$ cat src/rtl/d_delay_line.sv
// Stallable multi-stage register delay line with per-stage valid bits,
// synchronous flush and a runtime-selectable output tap.
module d_delay_line #(
  parameter int WIDTH = 8,
  parameter int DEPTH = 8,
  parameter int SELW  = $clog2(DEPTH + 1)
) (
  input  logic             clk,
  input  logic             rst,
  input  logic             en,
  input  logic             flush,
  input  logic [WIDTH-1:0] d,
  input  logic             d_valid,
  input  logic [SELW-1:0]  delay_sel,
  output logic [WIDTH-1:0] qout,
  output logic             qout_valid,
  output logic             cfg_err
);

  // Index 0 is stage 1 (nearest the input), index DEPTH-1 is stage DEPTH.
  logic [WIDTH-1:0] stage_reg  [DEPTH];
  logic [WIDTH-1:0] stage_next [DEPTH];
  logic [DEPTH-1:0] valid_reg;
  logic [DEPTH-1:0] valid_next;
  logic             cfg_err_reg;
  logic             sel_illegal;
  logic [SELW-1:0]  eff_sel;

  genvar gi;
  generate
    for (gi = 0; gi < DEPTH; gi++) begin : g_stage
      if (gi == 0) begin : g_head
        assign stage_next[gi] = d;
      end else begin : g_body
        assign stage_next[gi] = stage_reg[gi-1];
      end
    end
  endgenerate

  assign valid_next = {valid_reg[DEPTH-2:0], d_valid};

  always_ff @(posedge clk) begin
    if (!rst) begin
      for (int k = 0; k < DEPTH; k++) stage_reg[k] <= '0;
      valid_reg <= '0;
    end else if (flush) begin
      for (int k = 0; k < DEPTH; k++) stage_reg[k] <= '0;
      valid_reg <= '0;
    end else if (en) begin
      for (int k = 0; k < DEPTH; k++) stage_reg[k] <= stage_next[k];
      valid_reg <= valid_next;
    end
  end

  assign sel_illegal = (delay_sel == '0) || (delay_sel > SELW'(DEPTH));

  // Sticky: only reset clears it, and it is evaluated even when stalled or flushing.
  always_ff @(posedge clk) begin
    if (!rst) begin
      cfg_err_reg <= 1'b0;
    end else if (sel_illegal) begin
      cfg_err_reg <= 1'b1;
    end
  end

  assign cfg_err = cfg_err_reg;

  always_comb begin
    eff_sel = delay_sel;
    if (delay_sel == '0) begin
      eff_sel = SELW'(1);
    end else if (delay_sel > SELW'(DEPTH)) begin
      eff_sel = SELW'(DEPTH);
    end
  end

  // Combinational tap straight from the stage registers; the tap can move any cycle.
  always_comb begin
    qout       = '0;
    qout_valid = 1'b0;
    for (int k = 0; k < DEPTH; k++) begin
      if (eff_sel == SELW'(k + 1)) begin
        qout       = stage_reg[k];
        qout_valid = valid_reg[k];
      end
    end
  end

endmodule

$ cat config.mk
export PLATFORM = ihp-sg13g2
export DESIGN_NAME = d_delay_line
export DESIGN_NICKNAME = d
export VERILOG_FILES = /design/src/rtl/d_delay_line.sv
export SDC_FILE = /design/constraint.sdc
export NUM_CORES = 1
export LEC_CHECK = 0
export ABC_AREA = 1
export BUFFER_PORTS_ARGS = -buffer_cell sg13g2_buf_1
export CORE_MARGIN = 35
export CORE_UTILIZATION = 27
export CTS_BUF_LIST = sg13g2_buf_8
export DETAILED_ROUTE_END_ITERATION = 6
export MAX_ROUTING_LAYER = Metal4
export PLACE_DENSITY_LB_ADDON = 0.12
export SLEW_MARGIN = 10
export SYNTH_ARGS = -nofsm -noshare
export SYNTH_HDL_FRONTEND = slang
export SYNTH_SLANG_ARGS = --single-unit
export TNS_END_PERCENT = 50
$ cat constraint.sdc
create_clock -name clk -period 0.89 [get_ports clk]
set_input_delay 0.178 -clock clk [delete_from_list [all_inputs] [get_ports clk]]
set_output_delay 0.178 -clock clk [all_outputs]
set_load 0.02 [all_outputs]
======== Yosys cells after proc, flatten, opt, wreduce, memory -nomap -nowiden ========
Memory sizes are Yosys's and may differ from the RTL's.
Cells that the tools add are included.
storage, ports and cells
  flip-flop bits (word level) ............. 9
  bits in writable memories ............... 64
  bits of input ports ..................... 17
  output and inout port bits .............. 10
  logic and storage cells ................. 74
  memories ................................ 1
cells by class
  $lt $le $gt $ge ......................... 1
  equal/unequal tests ..................... 8
  mux-type cells .......................... 42
  bitwise gates (word level) .............. 17
  reductions and logical operators ........ 3
memories
  memory     depth  width  rd ports  clocked after Yosys merged registers in  wr ports  line  source
  stage_reg  8      8      8         0                                        8         21    logic [WIDTH-1:0] stage_reg [DEPTH];
operators by type and width
  cell                  count
  $mux W8               24
  $eq A4 B3 Y1 const B  4
  $mux W1               16
  $or A1 B1 Y1          16
  $eq A4 B2 Y1 const B  2
  $mux W4               2
  $eq A4 B1 Y1 const B  1
  $eq A4 B4 Y1 const B  1
  $gt A4 B4 Y1 const B  1
  $logic_not A4 Y1      1
  $reduce_or A2 Y1      1
  $logic_or A1 B1 Y1    1
  $not A1 Y1            1

======== Logic depth before layout (Yosys ltp) ========
Gate-level depths: netlist (run 1).
  word-level depth ........................ 12
  depth in mapped cells ................... 7
  gate-level depth less buffers ........... 6

======== Least setup slack after synthesis (run 1) ========
Ideal clock, no wire load.
  path type ............................... input -> output
  start ................................... input port delay_sel[3]
  end ..................................... output port qout[2]
  data arrival time ....................... 772 ps
  required time ........................... 712 ps
  slack ................................... -60 ps
  stages on the path ...................... 6
  path buffers ............................ 1
  cells stage by stage .................... buf_16 > nor2_2 > nand2_2 > o21ai_1 > nor2_1 > nand2_1
on the way
  word-level cells in the longest chain between the ends .. 12
  elaborated cells on any way between the ends .. 20
  classes of those cells .................. 1 x order compare; 8 x eq/ne; 10 x mux; 1 x reduce/logical
RTL lines
  what                  line  source
  from (decl)           14    input logic [SELW-1:0] delay_sel,
  $gt A4 B4 Y1          72    end else if (delay_sel > SELW'(DEPTH)) begin
  $mux W4               72
  $mux W4 (*)           70    if (delay_sel == '0) begin
  $eq A4 B1 Y1          82    if (eff_sel == SELW'(k + 1)) begin
  $mux W8 (7 in a row)  82
  $mux W8 (*)           82
  to (decl)             15    output logic [WIDTH-1:0] qout,
Every way passes the cells marked *; elsewhere a longest branch is shown, timed or not.

======== Worst setup path after layout (run 1) ========
  start ................................... input port delay_sel[1]
  end ..................................... output port qout[2]
Same word-level chain as after synthesis.

==> results of run 1 <==
==> worst max-delay path: stages <==
cell	delay, ps
buf_8	60
buf_8	70
nor2_2	90
nand2_2	80
buf_8	90
o21ai_1	110
nor2_2	60
nand2_2	40
buf_8	80
==> timing repair <==
item                                    4_1_cts  5_1_grt
setup buffers                                 5        1
resized for setup                            48       14
endpoints found under the setup margin        9        9
pin swaps                                    12        9
hold endpoints to repair                      0        0
==> path summary, 6_finish.rpt <==
| check | cells after the start | to | slack, ps | from |
|---|---|---|---|---|
| worst min-delay path | 3 | valid_reg[0] | 110 | d_valid |
| worst max register to register | 3 | stage_reg[0][1] | 320 | stage_reg[0][1] |
| worst max-delay path | 9 | qout[2] | -150 | delay_sel[1] |
| worst min register to register | 2 | stage_reg[1][12] | 280 | stage_reg[1][4] |
==> layout make-up <==
class,count,share of cell area [%]
inverters,70,4.488
clock buffers,17,4.508
repair buffers,99,16.73
flip-flops and latches,73,40.21
clock inverters,7,0.4284
multi-input cells,286,27.68
tie cells,73,5.957
==> cells in the final DEF, fill, tap and decap left out, drive strengths merged <==
cell / n
nand2: 123
buf: 116
o21ai: 78
inv: 77
dfrbpq: 73
tiehi: 73
nand4: 36
nor2: 26
a21oi: 10
nand3: 9
nand2b: 2
nor3: 1
a21o: 1
==> power by group through the flow <==
stage	registers [mW]	clock network, mW	logic (mW)
2_1_floorplan	4.52	0	0.163
3_3_place_gp	4.52	0	0.345
3_5_place_dp	4.52	0	0.345
4_1_cts	4.48	2.41	0.393
5_1_grt	4.48	2.55	0.456
6_report	4.48	2.34	0.413
==> kinds of logic (layout without fill, tap and decap cells) <==
group	Yosys count	in the layout	share of synthesized area [%]
buffers and inverters	96	193	9.628
other	1	73	0.1094
DFF	73	73	53.91
AOI/OAI and AO/OA	89	89	12.23
and+or+nand+nor	197	197	24.12
==> per-layer routing <==
metal	vias to the layer above	routed length [um]	track usage, %
Metal2	1395	7057	8.634
Metal3	36	6891	6.841
Metal5	-	0	-
Metal1	1796	-	-
Metal4	0	147	0
==> metrics.md, run 1 <==
| Metric | Value |
|---|---|
| CTS tree | `done` |
| Max Clock Freq | `0.9591 GHz` |
| Peak VDD IR | `14300 uV` |
| Worst Skew | `5.282 ps` |
| Cts hold-fix bufs | `0` |
| Die height | `approximately 230 um` |
| Tcrit/Tclk final | `117.2%` |
| Via Count | `3227` |
| First-pass GRT wire length | `22.05 mm` |
| # DRC | `0` |
| DRT Pass-1 Iters | `4` |
| Core area | `23660 um^2` |
| CP Capture Type | `primary output` |
| CTS Root Cell | `buf_8` |
| Total CTS buffers | `17` |
| Yosys cell types | `19` |
| Pre-CTS WS | `-345.7 ps` |
| Cell Pwr Density | `roughly 800 nW/um^2` |
| Max_cap viols | `0` |
| Longest Clk Path Bufs | `2` |
| Status | `finished, violations left` |
| CP arrival | `860 ps` |
| Final hold slack | `109.9 ps` |
| Fin. max-slew vios | `0` |
| Register bit total from synthesis | `73` |
| All-layer global routing usage | `5.289%` |
| Storage cell area | `between 3000 and 4000 um^2` |
| Layout cell share with drive strength beyond 1 | `between 10% and 20%` |
| Placed Cells | `595` |
| Die Wd | `between 200 and 250 um` |
| Area leader, netlist | `dfrbpq_1` |
| Num ports | `27` |
| Sequential share of power | `~62%` |
| Tightest Hold Check Type | `primary input to flip-flop` |
| Largest net degree at the start of global routing | `17` |
| Final cell count without fillers | `625` |
| Crit-path max FO | `4` |
| Routed vias/inst | `5.163` |
| Max-fanout violation count | `1` |
| Leak Pwr | `963.5 nW` |
| Worst slew pin tran | `between 150 and 200 ps` |
| P_sw | `1.152 mW` |
| Ant diodes | `0` |
| Final Hold Fails | `0` |
| # fillers | `1572` |
| Internal power | `approximately 6.1 mW` |
| Design Area, Final | `8894 um^2` |
| Combinational fraction of design power | `5.7%` |
| Clock latency on the worst-skew pair | `roughly 240 ps` |
| Die area | `between 50000 and 60000 um^2` |
| Layout Utilization | `37.59%` |
| Initial DRC Count | `87` |
| CP required | `approximately 710 ps` |
| Port buffer count | `26` |
| Initial Util | `28.04%` |
| HPWL after DPL | `about 11 mm` |
| Synth top area cells | `dfrbpq_1 (54%), nand2_1 (13%), o21ai_1 (11%)` |
| N_taps | `0` |
| Vias in the first global route | `around 3400` |
| Multi-input gate area | `2462 um^2` |
| Setup violators final | `9` |
| Clk slew on worst S/H paths | `around 30 ps` |
| Top_reg_cell synth | `dfrbpq_1` |
| Setup TNS | `-1272 ps` |
| Max reg flops | `64` |
| Seq/Total Area, Yosys | `about 54%` |
| Final worst slack | `-152.6 ps` |
| Critical path class | `primary input to primary output` |
| Clock group share of total power | `32.3%` |
| Clock Sinks | `73` |
| Most numerous cell in the Yosys netlist | `nand2_1` |
| Failing checks | `max-fanout violations, negative setup slack` |
| Sw Share | `around 16%` |
| Routed WL per cell | `22.55 um` |
| H-tree depth | `4` |
| Synthesis Warnings | `1` |
| Post-synth top area share | `53.91%` |
| Syn-to-layout area delta | `34.08%` |
| Post-synthesis cell count | `456` |
| Pwr Total | `7.228 mW` |
| Commonest cells post-synth | `nand2_1 (122), o21ai_1 (78), dfrbpq_1 (73)` |
| Mapped cell area | `6633 um^2` |
| Worst setup SP type | `primary input` |
| Final WL | `14.10 mm` |
| Unrepaired setup endpoints after global routing | `yes` |
| Nets | `637` |
| Row count | `40` |
| Fin crit period | `1043 ps` |
| Relative slew margins | `roughly 94%` |
| Routed Antenna Nets | `0` |
| Mapped Avg Cell Area | `14.55 um^2` |
| Initial antenna violation count | `0` |
| Placement Cell Area | `about 8000 um^2` |
| Gr ovfl total | `0` |
| Gpl congestion | `0.6032` |
No activity file was read; power rests on OpenSTA's default activity.
==> inputs of run 2 (changes only) <==
==> constraint.sdc (replaced) <==
create_clock -name clk -period 1.14 [get_ports clk]
set_input_delay 0.228 -clock clk [delete_from_list [all_inputs] [get_ports clk]]
set_output_delay 0.228 -clock clk [all_outputs]
set_load 0.02 [all_outputs]
==> run 2 against run 1 <==
Effect of this change: the run still ends with max-fanout violations, negative setup slack unresolved; critical path type unchanged; clock skew decreased by 1.8 ps; power decreased by 22%; clock power decreased by 21%; flip-flop and latch count unchanged; wire length increased by 0.70%; die area unchanged; design area decreased by 3.5%; register-to-register slack improved by 320 ps; non-clock buffer count decreased by 3; critical path depth decreased by 1; first-iteration DRC count increased by 54%; critical endpoint is now qout[1]; hold slack improved by 51 ps.
==> metrics.md, run 2 (synthesized netlist as in run 1, its figures left out) <==
| Metric | Value |
|---|---|
| Worst Skew | `3.514 ps (was 5.282 ps)` |
| CTS tree | `done (unchanged)` |
| Crit-path max FO | `4 (unchanged)` |
| Setup TNS | `-127.6 ps (was -1272 ps)` |
| H-tree depth | `4 (unchanged)` |
| CP arrival | `950 ps (was 860 ps)` |
| Max-fanout violation count | `1 (unchanged)` |
| Total CTS buffers | `17 (unchanged)` |
| # fillers | `1553 (was 1572)` |
| First-pass GRT wire length | `22.11 mm (was 22.05 mm)` |
| Final worst slack | `-35.48 ps (was -152.6 ps)` |
| Commonest non-fill, non-tap cells in the layout | `nand2_1 (119), o21ai_1 (78), inv_1 (75) (was nand2_1 (112), o21ai_1 (78), inv_1 (75))` |
| Reg2reg end | `stage_reg[0][25] (was stage_reg[0][1])` |
| Layout cell share with drive strength beyond 1 | `13.83% (was 15.84%)` |
| Tightest Hold Check Type | `primary input to flip-flop (unchanged)` |
| Placed Cells | `593 (was 595)` |
| Die height | `226.7 um (unchanged)` |
| Clock Sinks | `73 (unchanged)` |
| Status | `finished, violations left (unchanged)` |
| Gpl congestion | `0.5912 (was 0.6032)` |
| Failing checks | `max-fanout violations, negative setup slack (unchanged)` |
| Placement Cell Area | `7767 um^2 (was 8025 um^2)` |
| Max_cap viols | `0 (unchanged)` |
| Largest net degree at the start of global routing | `17 (unchanged)` |
| Worst hold stages | `3 (unchanged)` |
| Max reg flops | `64 (unchanged)` |
| Unrepaired setup endpoints after global routing | `yes (unchanged)` |
| Final hold slack | `161.2 ps (was 109.9 ps)` |
| Final cell count without fillers | `622 (was 625)` |
| WHS Endpoint | `valid_reg[0] (unchanged)` |
| Initial DRC Count | `134 (was 87)` |
| Clk slew on worst S/H paths | `30 ps (about the same)` |
| All-layer global routing usage | `5.230% (was 5.289%)` |
| Fin crit period | `1175 ps` |
| Nets | `634 (was 637)` |
| Clock latency on the worst-skew pair | `230 ps (was 240 ps)` |
| Leak Pwr | `981.8 nW (was 963.5 nW)` |
| Most common cell after layout, fill and taps aside | `nand2_1 (unchanged)` |
| Worst setup SP type | `primary input (unchanged)` |
| Setup violators final | `8 (was 9)` |
| Pwr Total | `5.624 mW (was 7.228 mW)` |
| Pre-CTS WS | `-227.3 ps (was -345.7 ps)` |
| Longest Clk Path Bufs | `2 (unchanged)` |
| Initial antenna violation count | `0 (unchanged)` |
| Tcrit/Tclk final | `103.1%` |
| Num ports | `27 (unchanged)` |
| CTS Root Cell | `buf_8 (unchanged)` |
| Reg2Reg Depth | `2 (was 3)` |
| Core area | `23660 um^2 (unchanged)` |
| CP required | `910 ps (was 710 ps)` |
| Cell Pwr Density | `655.1 nW/um^2 (was 812.7 nW/um^2)` |
| Via Count | `3236 (was 3227)` |
| Peak VDD IR | `17880 uV (was 14300 uV)` |
| Routed vias/inst | `5.203 (was 5.163)` |
| Die Wd | `226.7 um (unchanged)` |
| Port buffer count | `26 (unchanged)` |
| R2r setup slk | `640 ps (was 320 ps)` |
| Max Clock Freq | `0.8507 GHz` |
| HP Start | `d_valid (unchanged)` |
| Vias in the first global route | `3422 (was 3445)` |
| Gr ovfl total | `0 (unchanged)` |
| Relative slew margins | `92.09% (was 93.67%)` |
| Initial Util | `28.04% (unchanged)` |
| Die area | `51410 um^2 (unchanged)` |
| Layout Utilization | `36.28% (was 37.59%)` |
| Cts hold-fix bufs | `0 (unchanged)` |
| DRT Pass-1 Iters | `4 (unchanged)` |
| Fin. max-slew vios | `0 (unchanged)` |
| Routed Antenna Nets | `0 (unchanged)` |
| Design Area, Final | `8584 um^2 (was 8894 um^2)` |
| Worst slew pin tran | `198.4 ps (was 158.7 ps)` |
| Critical path class | `primary input to primary output (unchanged)` |
| Final Hold Fails | `0 (unchanged)` |
| Row count | `40 (unchanged)` |
| Worst R2R Start | `stage_reg[0][25] (was stage_reg[0][1])` |
| Syn-to-layout area delta | `29.40% (was 34.08%)` |
| N_taps | `0 (unchanged)` |
| Worst Setup SP | `delay_sel[2] (was delay_sel[1])` |
| HPWL after DPL | `11.13 mm (was 10.87 mm)` |
| # DRC | `0 (unchanged)` |
| Final WL | `14.20 mm (was 14.10 mm)` |
| CP Capture Type | `primary output (unchanged)` |
| Routed WL per cell | `22.82 um (was 22.55 um)` |
| Ant diodes | `0 (unchanged)` |
-- run 2: area by class of cell --
type / instances / area (um^2) / area share, %
clock buffer: 17 / 401.0 / 4.671
clock inverter: 7 / 38.10 / 0.4439
inverter: 70 / 399.2 / 4.650
multi-input combinational: 286 / 2429 / 28.30
sequential: 73 / 3576 / 41.66
tie: 73 / 529.8 / 6.172
timing repair buffer: 96 / 1210 / 14.10
-- run 2: how the worst max path moves through the flow --
stage / end / slack (ps) / cells past startpoint
6_report: qout[1] / -40 / 8
5_1_grt: qout[0] / -100 / 10
4_1_cts: qout[0] / -40 / 10
3_5_place_dp: qout[7] / -230 / 8
3_3_place_gp: qout[4] / -210 / 8
2_1_floorplan: qout[2] / 90 / 6
-- run 2: what timing repair did --
item | 4_1_cts | 5_1_grt
hold endpoints to repair | 0 | 0
endpoints found under the setup margin | 9 | 9
setup buffers | 3 | 2
pin swaps | 11 | 7
gates resized for setup | 52 | 8
-- run 2: metal layers --
metal	GRT usage [%]	vias to the layer above	routed length, um	share of wire (%)
Metal5	-	-	0	0
Metal4	0	0	38	0.27
Metal3	6.449	16	6439	45
Metal2	8.933	1435	7717	54
Metal1	-	1785	-	-
-- run 2: report_power, final --
group / internal, mW / total (mW) / switching, mW
clock: 1.10 / 1.84 / 0.733
combinational: 0.123 / 0.288 / 0.165
sequential: 3.49 / 3.50 / 0.0108
total: 4.71 / 5.62 / 0.910
-- run 2: worst max-delay path, stage by stage --
cell	delay [ps]
buf_16	60
buf_1	110
nor2_1	140
nand3_1	150
nand3_1	70
nor2_1	40
nand2_1	40
buf_2	100
